<file path="config.mk">
export PLATFORM = ihp-sg13g2
export DESIGN_NAME = jk_modn_counter_flat
export DESIGN_NICKNAME = d
export VERILOG_FILES = /design/src/rtl/jk_modn_counter_if.sv /design/src/rtl/jk_modn_counter.sv /design/src/flat_wrapper.sv
export SDC_FILE = /design/constraint.sdc
export NUM_CORES = 1
export LEC_CHECK = 0
export BUFFER_PORTS_ARGS = -buffer_cell sg13g2_buf_2
export CORE_AREA = 30 30 93 96
export CTS_CLUSTER_DIAMETER = 120
export DETAILED_ROUTE_END_ITERATION = 16
export DIE_AREA = 0 0 123 126
export GPL_TIMING_DRIVEN = 0
export MAX_ROUTING_LAYER = Metal4
export SLEW_MARGIN = 20
export SYNTH_ARGS = -nofsm -noshare
export SYNTH_HDL_FRONTEND = slang
export SYNTH_SLANG_ARGS = --single-unit
</file>
<file path="constraint.sdc">
create_clock -name clk -period 2.4 [get_ports clk]
set_clock_uncertainty 0.15 [all_clocks]
set_input_delay 0.24 -clock clk [delete_from_list [all_inputs] [get_ports clk]]
set_output_delay 0.24 -clock clk [all_outputs]
set_load 0.01 [all_outputs]
</file>
<file path="src/rtl/jk_modn_counter_if.sv">
// Control and status bundle for one jk_modn_counter digit.
// The master drives count controls; the slave (the counter) returns count and flags.
interface jk_modn_counter_if #(
  parameter int WIDTH = 4
);
  logic             en;
  logic             up_dn;
  logic             load;
  logic [WIDTH-1:0] d;
  logic [WIDTH-1:0] q;
  logic             tc;
  logic             wrap;

  modport master (output en, up_dn, load, d, input q, tc, wrap);
  modport slave  (input en, up_dn, load, d, output q, tc, wrap);
endinterface

</file>
<file path="src/rtl/jk_modn_counter.sv">
// Modulo-N up/down counter built from per-bit JK stages (j = k = toggle).
// tc is combinational for cascading; wrap is a registered one-cycle pulse.
module jk_modn_counter #(
  parameter int WIDTH  = 4,
  parameter int MODULO = 10
) (
  input  logic            clk,
  input  logic            rst_n,
  jk_modn_counter_if.slave bus
);
  localparam logic [WIDTH-1:0] MAX_VAL = WIDTH'(MODULO - 1);
  localparam logic [WIDTH:0]   MOD_EXT = (WIDTH + 1)'(MODULO);

  logic [WIDTH-1:0] q_s;
  logic [WIDTH-1:0] next_s;
  logic [WIDTH-1:0] j_s;
  logic [WIDTH-1:0] k_s;
  logic             wrap_next_s;
  logic             wrap_r;
  logic             at_max_s;
  logic             at_zero_s;

  assign at_max_s  = (q_s == MAX_VAL);
  assign at_zero_s = (q_s == {WIDTH{1'b0}});

  // Next-count select with priority load > en > hold
  always_comb begin
    next_s      = q_s;
    wrap_next_s = 1'b0;
    if (bus.load) begin
      if ({1'b0, bus.d} < MOD_EXT) begin
        next_s = bus.d;
      end else begin
        next_s = MAX_VAL;
      end
    end else if (bus.en) begin
      if (bus.up_dn) begin
        // Out-of-range states also fold back to zero on an up count
        if (q_s >= MAX_VAL) begin
          next_s      = {WIDTH{1'b0}};
          wrap_next_s = 1'b1;
        end else begin
          next_s = q_s + WIDTH'(1);
        end
      end else begin
        if (at_zero_s) begin
          next_s      = MAX_VAL;
          wrap_next_s = 1'b1;
        end else begin
          next_s = q_s - WIDTH'(1);
        end
      end
    end else begin
      next_s = q_s;
    end
  end

  assign j_s = q_s ^ next_s;
  assign k_s = q_s ^ next_s;

  for (genvar i = 0; i < WIDTH; i++) begin : g_stage
    logic stage_r;

    // JK flip-flop stage for bit i
    always_ff @(posedge clk or negedge rst_n) begin
      if (!rst_n) begin
        stage_r <= 1'b0;
      end else begin
        case ({j_s[i], k_s[i]})
          2'b00:   stage_r <= stage_r;
          2'b01:   stage_r <= 1'b0;
          2'b10:   stage_r <= 1'b1;
          2'b11:   stage_r <= ~stage_r;
          default: stage_r <= stage_r;
        endcase
      end
    end

    assign q_s[i] = stage_r;
  end

  // Wrap pulse register
  always_ff @(posedge clk or negedge rst_n) begin
    if (!rst_n) begin
      wrap_r <= 1'b0;
    end else begin
      wrap_r <= wrap_next_s;
    end
  end

  assign bus.q    = q_s;
  assign bus.wrap = wrap_r;
  assign bus.tc   = bus.en & ~bus.load &
                    ((bus.up_dn & at_max_s) | (~bus.up_dn & at_zero_s));
endmodule

</file>
<file path="src/flat_wrapper.sv">
// flat-port wrapper written by rule: the top's interface ports become plain ports
module jk_modn_counter_flat 
#(
  parameter int WIDTH  = 4,
  parameter int MODULO = 10
)
  (clk, rst_n, bus_en, bus_up_dn, bus_load, bus_d, bus_q, bus_tc, bus_wrap);
  jk_modn_counter_if #(.WIDTH(WIDTH)) bus_i ();
  input  logic clk;
  input  logic rst_n;
  input wire logic [$bits(bus_i.en)-1:0] bus_en;
  input wire logic [$bits(bus_i.up_dn)-1:0] bus_up_dn;
  input wire logic [$bits(bus_i.load)-1:0] bus_load;
  input wire logic [$bits(bus_i.d)-1:0] bus_d;
  output wire logic [$bits(bus_i.q)-1:0] bus_q;
  output wire logic [$bits(bus_i.tc)-1:0] bus_tc;
  output wire logic [$bits(bus_i.wrap)-1:0] bus_wrap;
  assign bus_i.en = bus_en;
  assign bus_i.up_dn = bus_up_dn;
  assign bus_i.load = bus_load;
  assign bus_i.d = bus_d;
  assign bus_q = bus_i.q;
  assign bus_tc = bus_i.tc;
  assign bus_wrap = bus_i.wrap;
  jk_modn_counter #(.WIDTH(WIDTH), .MODULO(MODULO)) u_core (.clk(clk), .rst_n(rst_n), .bus(bus_i));
endmodule
</file>
==> results.toml, run 1 <==
[pwr]
power_frac_seq_pct = 49.0
power.share.clock_pct = 18.3
switching_share_pct = 26.1
report.power.total_mw = 0.256
irDropWorstVdd_mv = 0.918
switchingPower_mw = 0.0669
comb_power_share_pct = 32.7
p_leak_nw = 186
p_int_mw = 0.189
p_per_area_nw_per_um2 = 240

[global_route]
grt_util_all_layers_pct = 2.76
grt_remaining_overflow = 0
grt_pass1_vias = 515
grt_max_degree = 9
grt_pass1_wl_mm = 3.34
grt_antenna_before_repair = 0

[route]
antenna_left = 0
drtIter0Drc = 24
wl_metal4_um = 23
route.detailed.drc = 0
dr.pass1.iters = 4
wl_metal2_mm = 1.33
maxUsedRoutingLayer = "Metal4"
metal3_length_um = 806
drt-wirelength-per-cell_um = 24.2
via_per_inst = 5.64
vias = 502
drt_wl_total_mm = 2.16

[sta]
hold_ws_ns = 0.121
fmax_ghz = 0.675
setup_violations = 0
drv_slew = 0
setup_tns_ns = 0
fin_ws_ns = 0.919
tightest_slew_ns = 0.157
finalHoldViolations = 0
worst_slew_margin_rel_pct = 93.7
period_share_pct = 61.7
drv_fanout = 0
grt_setup_unrepaired = "false"
min_period_ns = 1.48

[floorplan]
coreArea_um2 = 4010
rows = 17
die_h_um = 126
dieArea_um2 = 15500
taps = 0
start_util_pct = 21.7
io_pins = 15
dieWidth_um = 123

[clocking]
cts_max_level = 1
cts_buffer_depth = 2
cts_root_buffer = "buf_2"
tritoncts = "done"
cts_sinks = 5
clk_latency_ns = 0.14
cts-resized-gates = 0
numCtsBuffers = 3
post_cts.repair.setup_buffers = 0
clk_pin_slew_worst_paths_ns = 0.04
cts-hold-fix-buffers = 0

[critical_path]
crit_arrival_ns = 1.09
max_stage_delay_ns = 0.23
crit_fanout = 8
required_ns = 2.01
start_kind = "register"
slowest_stage = "dfrbpq_1"
worstRegToRegCells = 7
criticalPathCategory = "register to primary output"
end_kind = "primary output"
cp_cell_sequence = "buf_16 -> buf_1 -> and2_1 -> a21oi_1 -> nor4_1 -> buf_2"

[place]
dpl.hpwl_mm = 1.80
place_congestion = 0.594
io_buffers = 14
place_worst_setup_slack_ns = 1.01

[outcome]
status = "completed"

[finish]
diodes = 0
most-common-layout-cells = "17 x buf_2, 9 x buf_1, 8 x a21oi_1"
drive_above_1_share_pct = 25.8
mostFrequentLayoutCell = "buf_2"
syn_to_final_growth_pct = 22.5
layout.nets = 99
final_util_pct = 26.6

[yosys]
synth-seq-cells = 5
ys_types = 23
ys_seq_area_share_pct = 28.1
synth_fp_nets = 75
netlist_instances = 66
yosysWarnings = 1
syn_avg_cell_area_um2 = 13.2
mappedNetlistArea_um2 = 871

[hold_path]
whs_path_depth = 2
hold_class = "input pin to register"

[run]
drv_cap = 0
-- path summary, 6_finish.rpt --
| check | endpoint | from | slack [ns] |
|---|---|---|---|
| min in group asynchronous | u_core.bus.wrap | rst_n | 0.15 |
| setup reg to reg | u_core.g_stage[3].stage_r | u_core.g_stage[1].stage_r | 1.21 |
| max in group asynchronous | u_core.g_stage[2].stage_r | rst_n | 1.92 |
| setup / recovery | bus_tc | u_core.g_stage[3].stage_r | 0.92 |
| hold / removal | u_core.g_stage[1].stage_r | bus_load | 0.12 |
| hold reg to reg | u_core.g_stage[2].stage_r | u_core.g_stage[2].stage_r | 0.33 |
-- worst max-delay path: cells and delay by family, from the launching register on --
kind | cells | cell delay (ns)
compound gates | 1 | 0.07
buf+inv | 3 | 0.38
flops | 1 | 0.23
simple gates | 2 | 0.27
-- flip-flops by register name, summed over array words and instances (netlist names) --
| signal | cells |
|---|---|
| u_core.bus.wrap | 1 |
| u_core.g_stage.stage_r | 4 |
-- synthesized netlist by cell type --
cell type | instances | share of area (%)
a21oi_1 | 8 | 8.3
nand2b_1 | 7 | 7.3
nor2_1 | 6 | 5.0
o21ai_1 | 6 | 6.3
dfrbpq_1 | 5 | 28
nand2_1 | 5 | 4.2
buf_1 | 4 | 3.3
a22oi_1 | 3 | 3.7
inv_1 | 3 | 1.9
buf_8 | 2 | 5.4
nand3_1 | 2 | 2.1
nand3b_1 | 2 | 2.9
nor3_1 | 2 | 2.1
nor4_1 | 2 | 2.5
a21o_1 | 1 | 1.5
a221oi_1 | 1 | 1.7
and2_1 | 1 | 1.0
buf_16 | 1 | 5.2
buf_4 | 1 | 1.7
nand2b_2 | 1 | 1.7
nand4_1 | 1 | 1.3
nor2b_1 | 1 | 1.0
nor3_2 | 1 | 1.9
-- cell type report --
type                            count  area, µm²
Multi-Input combinational cell     50        474
Timing Repair Buffer               19        163
Clock inverter                      1       5.44
Clock buffer                        3       27.2
Sequential cell                     5        245
Inverter                            3       16.3
Buffer                              8        136
Fill cell                         300       2940
-- logic make-up (layout without fill, tap and decap cells) --
logic type / Yosys count / count (layout) / share of synthesized area, %
AND/OR/NAND/NOR: 31 / 31 / 32.9
AO/OA/AOI/OAI: 19 / 19 / 21.4
buffers and inverters: 11 / 34 / 17.5
flip-flops: 5 / 5 / 28.1
-- power groups by stage --
stage | clock network [mW] | registers (mW) | logic [mW]
after floorplan | 0 | 0.127 | 0.0538
after global placement | 0 | 0.128 | 0.0751
after detailed placement | 0 | 0.126 | 0.0833
after CTS | 0.0476 | 0.125 | 0.0841
after global routing | 0.0513 | 0.126 | 0.0922
final | 0.0469 | 0.125 | 0.0836
-- metal layers --
metal | track usage (%) | up-vias
Metal2 | 5.44 | 220
Metal4 | 0 | 0
Metal3 | 2.81 | 4
Metal1 | - | 278
Metal5 | - | -
-- per-stage QoR --
stage	std cells	instance area (µm²)
after floorplan	66	871
after detailed placement	85	1030
after global placement	80	998
final	89	1070
after global routing	89	1070
after CTS	89	1070
(Power assumes the default switching activity.)
==> run 2, diff against run 1 <==
ABC_AREA = 1   (was not set)
clock period = 1.4 ns   (was 2.4 ns; I/O delays follow)
==> run 2 against run 1 <==
Worst hold slack lost 0.088 ns. Global-route usage down 0.57 points. Area after synthesis down 14%. Sequential power grew 78%. Final area down 15%. Die area stayed put. Combinational power grew 18%. Routed wire length is 22% lower. Via count decreased by 12%. Power rose by 57%. Clock power increased by 70%. Critical endpoint unchanged.
==> results.toml, run 2 <==
[outcome]
status = "completed"

[sta]
setup_tns_ns = 0
fmax_ghz = 0.861
min_period_ns = 1.16
setup_violations = 0
worst_slew_margin_rel_pct = 94.6
tightest_slew_ns = 0.135
fin_ws_ns = 0.239
period_share_pct = 82.9
drv_slew = 0
finalHoldViolations = 0
grt_setup_unrepaired = "false"
drv_fanout = 0

[pwr]
p_per_area_nw_per_um2 = 444
p_int_mw = 0.297
power.share.clock_pct = 19.8
power_frac_seq_pct = 55.6
p_leak_nw = 193
switchingPower_mw = 0.104
switching_share_pct = 25.8
comb_power_share_pct = 24.6
irDropWorstVdd_mv = 1.21

[yosys]
ys_types = 14
synth_top_area_share_pct = 32.8
yosysTopAreaCell = "dfrbpq_1"
synthFlopType = "dfrbpq_1"
syn_avg_cell_area_um2 = 10.8
yosysMostFrequentCell = "nand2_1"
synth_fp_nets = 78
synth-seq-cells = 5
netlist_instances = 69
yosysWarnings = 1
ys_seq_area_share_pct = 32.8
synth_common_cells = "18 x nand2_1, 9 x inv_1, 8 x a21oi_1"
synth_area_leaders = "dfrbpq_1 33%, nand2_1 18%, a21oi_1 9.7%"
mappedNetlistArea_um2 = 746

[floorplan]
coreArea_um2 = 4010
dieWidth_um = 123
io_pins = 15
start_util_pct = 18.6
rows = 17
taps = 0
die_h_um = 126
dieArea_um2 = 15500

[clocking]
numCtsBuffers = 3
post_cts.repair.setup_buffers = 0
tritoncts = "done"
clk_latency_ns = 0.14
cts_sinks = 5
cts_max_level = 1
clk_pin_slew_worst_paths_ns = 0.04
cts-hold-fix-buffers = 0
cts_root_buffer = "buf_2"
cts-resized-gates = 0
cts_buffer_depth = 2

[critical_path]
cp_cell_sequence = "nor2_2 -> nand2_1 -> inv_1 -> nand2b_1 -> a21oi_1 -> buf_2"
startpoint = "u_core.g_stage[0].stage_r"
r2r-start = "u_core.g_stage[0].stage_r"
max_stage_delay_ns = 0.24
required_ns = 1.11
criticalPathCategory = "register to primary output"
start_kind = "register"
crit_arrival_ns = 0.87
cp_top_family = "simple AND/OR/NAND/NOR gates"
slowest_stage = "dfrbpq_1"
crit_buf_inv = 2
crit_fanout = 7
end_kind = "primary output"

[finish]
mostFrequentLayoutCell = "nand2_1"
drive_above_1_share_pct = 23.0
most-common-layout-cells = "18 x nand2_1, 17 x buf_2, 10 x inv_1"
largest_register_ffs = 4
layout.nets = 97
final_util_pct = 22.5
largest-register = "u_core.g_stage.stage_r"
syn_to_final_growth_pct = 21.2
final_area_um2 = 904
diodes = 0

[route]
drt-wirelength-per-cell_um = 19.4
wl_metal4_um = 9
drtIter0Drc = 9
wl_metal2_um = 756
drt_wl_total_mm = 1.69
via_per_inst = 5.10
vias = 444
dr.pass1.iters = 3
route.detailed.drc = 0
metal3_length_um = 925
antenna_left = 0

[place]
dpl.hpwl_mm = 1.47
placed_area_um2 = 871
place_congestion = 0.627
place_worst_setup_slack_ns = 0.387
io_buffers = 13

[hold_path]
min-delay-start = "bus_d[3]"
hold_class = "input pin to register"

[global_route]
grt_antenna_before_repair = 0
grt_pass1_vias = 480
grt_util_all_layers_pct = 2.18
grt_remaining_overflow = 0
grt_pass1_wl_mm = 2.63
grt_max_degree = 9

[run]
drv_cap = 0
==> run 2: layout make-up <==
class                           count  area [µm²]
Timing Repair Buffer               14         125
Buffer                              5        38.1
Clock buffer                        3        27.2
Clock inverter                      1        5.44
Fill cell                         309        3110
Inverter                           11        63.5
Sequential cell                     5         245
Multi-Input combinational cell     48         399
==> run 2: cell families (layout without fill, tap and decap cells) <==
logic type,count (synthesis),count (layout),share of synthesized area (%)
buffers and inverters,16,34,13.6
flip-flops,5,5,32.8
AND/OR/NAND/NOR,34,34,36.5
AO/OA/AOI/OAI,14,14,17.0
==> run 2: power groups by stage <==
stage / Combinational [mW] / Clock, mW / Sequential, mW
4_1_cts: 0.101 / 0.0817 / 0.224
5_1_grt: 0.113 / 0.0896 / 0.225
2_1_floorplan: 0.0645 / 0 / 0.223
3_3_place_gp: 0.0984 / 0 / 0.226
6_report: 0.0986 / 0.0795 / 0.223
3_5_place_dp: 0.100 / 0 / 0.225
==> run 2: worst reg2reg max path, stage by stage (launching register included) <==
cell      delay, ns
dfrbpq_1       0.25
nor2_2         0.08
nand2_1        0.06
inv_1          0.05
nor2_1         0.10
nor2_1         0.06
o21ai_1        0.09
nand2_1        0.05
==> run 2: stage by stage <==
step	cells	hold WS (ns)	power [mW]
final	87	0.0324	0.401
after global routing	87	0.0301	0.427
after CTS	87	0.0290	0.406
after detailed placement	83	0.182	0.325
after global placement	82	0.184	0.325
after floorplan	69	0.0870	0.287
==> run 2: worst paths after layout <==
kind                       slack, ns  cells past startpoint                   endpoint
max in group asynchronous       1.02                      1  u_core.g_stage[2].stage_r
setup reg to reg                0.40                      7  u_core.g_stage[0].stage_r
min in group asynchronous       0.06                      1  u_core.g_stage[3].stage_r
hold reg to reg                 0.23                      2  u_core.g_stage[2].stage_r
hold / removal                  0.03                      3  u_core.g_stage[3].stage_r
setup / recovery                0.24                      6                     bus_tc
==> run 2: routing by layer <==
layer	GRT usage, %	part of all wire [%]
Metal5	-	0
Metal2	3.02	45
Metal4	0	0.53
Metal3	3.20	55
==> run 3, diff against run 2 <==
clock period = 1.1 ns   (was 1.4 ns; I/O delays follow)
==> run 3 against run 2 <==
Global-route usage up 0.081 points. Power up 32%. Routed wire length up 12%. Sequential share of layout area down 1.3 points. Flip-flop and latch count unchanged. Critical path depth unchanged. Worst hold slack worse by 0.021 ns. Core utilization up 1.7 points. Critical endpoint unchanged.
==> results.toml, run 3 (synthesis results as in run 2) <==
[sta]
setup_violations = 0
drv_fanout = 0
grt_setup_unrepaired = "true"
worst_slew_margin_rel_pct = 94.7
drv_slew = 0
min_period_ns = 1.04
hold_ws_ns = 0.0116
fin_ws_ns = 0.0600
fmax_ghz = 0.962
finalHoldViolations = 0
tightest_slew_ns = 0.132
period_share_pct = 94.5

[run]
drv_cap = 0

[critical_path]
crit_buf_inv = 2
cp_top_family = "simple AND/OR/NAND/NOR gates"
criticalPathCategory = "register to primary output"
crit_fanout = 5
max_stage_delay_ns = 0.20
end_kind = "primary output"
cp_cell_sequence = "nor2_2 -> nand2_2 -> inv_2 -> nand2b_1 -> a21oi_2 -> buf_2"
start_kind = "register"
required_ns = 0.84
crit_arrival_ns = 0.78
slowest_stage = "dfrbpq_2"

[floorplan]
io_pins = 15
start_util_pct = 18.6
die_h_um = 126
coreArea_um2 = 4010
taps = 0
dieArea_um2 = 15500
rows = 17
dieWidth_um = 123

[pwr]
irDropWorstVdd_mv = 2.00
switchingPower_mw = 0.140
comb_power_share_pct = 27.0
power.share.clock_pct = 18.7
p_int_mw = 0.391
power_frac_seq_pct = 54.2
report.power.total_mw = 0.531
switching_share_pct = 26.4
p_per_area_nw_per_um2 = 547
p_leak_nw = 188

[place]
place_worst_setup_slack_ns = 0.109
dpl.hpwl_mm = 1.47
place_congestion = 0.627
placed_area_um2 = 871
place_inst = 83
io_buffers = 13

[global_route]
grt_util_all_layers_pct = 2.26
grt_max_degree = 9
grt_pass1_wl_mm = 2.75
grt_pass1_vias = 484
grt_antenna_before_repair = 0
grt_remaining_overflow = 0

[finish]
final_area_um2 = 971
diodes = 0
final_cells = 92
drive_above_1_share_pct = 30.4
mostFrequentLayoutCell = "buf_2"
syn_to_final_growth_pct = 30.2
layout.nets = 102
largest-register = "u_core.g_stage.stage_r"
largest_register_ffs = 4
most-common-layout-cells = "17 x buf_2, 16 x nand2_1, 9 x buf_1"

[route]
metal3_length_um = 957
drtIter0Drc = 7
wl_metal2_um = 894
route.detailed.drc = 0
drt-wirelength-per-cell_um = 20.5
drt_wl_total_mm = 1.89
via_per_inst = 5.12
antenna_left = 0
vias = 471
wl_metal4_um = 36
dr.pass1.iters = 4

[clocking]
cts_buffer_depth = 2
clk_latency_ns = 0.14
cts_sinks = 5
clk_pin_slew_worst_paths_ns = 0.04
tritoncts = "done"
numCtsBuffers = 3
cts_root_buffer = "buf_2"
cts_max_level = 1

[outcome]
status = "completed"

[hold_path]
hold_class = "input pin to register"
-- run 3: changes by cell type in the layout (fill, tap and decap cells not counted), sizes merged --
cell / change
dlygate4sd3: +1
buf: +4
-- run 3: power groups by stage --
stage / Clock [mW] / Sequential, mW / Combinational [mW]
6_report: 0.0995 / 0.288 / 0.144
3_5_place_dp: 0 / 0.287 / 0.127
5_1_grt: 0.114 / 0.289 / 0.162
4_1_cts: 0.104 / 0.286 / 0.132
3_3_place_gp: 0 / 0.288 / 0.125
2_1_floorplan: 0 / 0.283 / 0.0821
-- run 3: metal layers --
metal / part of all wire [%] / GRT usage [%]
Metal2: 47 / 3.29
Metal3: 51 / 3.20
Metal4: 1.9 / 0
Metal5: 0 / -
-- run 3: per-stage QoR --
| step | util, % | setup TNS, ns |
|---|---|---|
| 5_1_grt | 24.2 | -0.0182 |
| 3_5_place_dp | 21.7 | 0 |
| 2_1_floorplan | - | 0 |
| 6_report | 24.2 | 0 |
| 3_3_place_gp | 21.5 | 0 |
| 4_1_cts | 23.1 | 0 |
-- run 3: tightest hold or removal path: cells and delay by family --
kind                   cells  cell delay [ns]
buffers and inverters      1             0.06
and+or+nand+nor            2             0.09
-- run 3: cell type report --
class                           instances  area [µm²]
Fill cell                             314        3040
Multi-Input combinational cell         48         412
Sequential cell                         5         250
Timing Repair Buffer                   19         171
Inverter                               11        67.1
Buffer                                  5        38.1
Clock buffer                            3        27.2
Clock inverter                          1        5.44
-- run 3: timing repair --
item / 4_1_cts / 5_1_grt
gates cloned: 0 / 0
endpoints found under the setup margin: 1 / 1
hold endpoints to repair: 1 / 0
setup buffers: 0 / 4
pin swaps: 0 / 3
hold buffers: 1 / 0
resized for setup: 2 / 6
-- run 3: final timing paths --
check                                     startpoint                        end  slack, ns  depth (start not counted)
hold reg to reg            u_core.g_stage[2].stage_r  u_core.g_stage[2].stage_r       0.22                          2
setup / recovery           u_core.g_stage[1].stage_r                     bus_tc       0.06                          6
hold / removal                              bus_d[1]  u_core.g_stage[1].stage_r       0.01                          3
max in group asynchronous                      rst_n  u_core.g_stage[2].stage_r       0.75                          1
min in group asynchronous                      rst_n  u_core.g_stage[3].stage_r       0.03                          1
setup reg to reg           u_core.g_stage[1].stage_r  u_core.g_stage[2].stage_r       0.13                          7
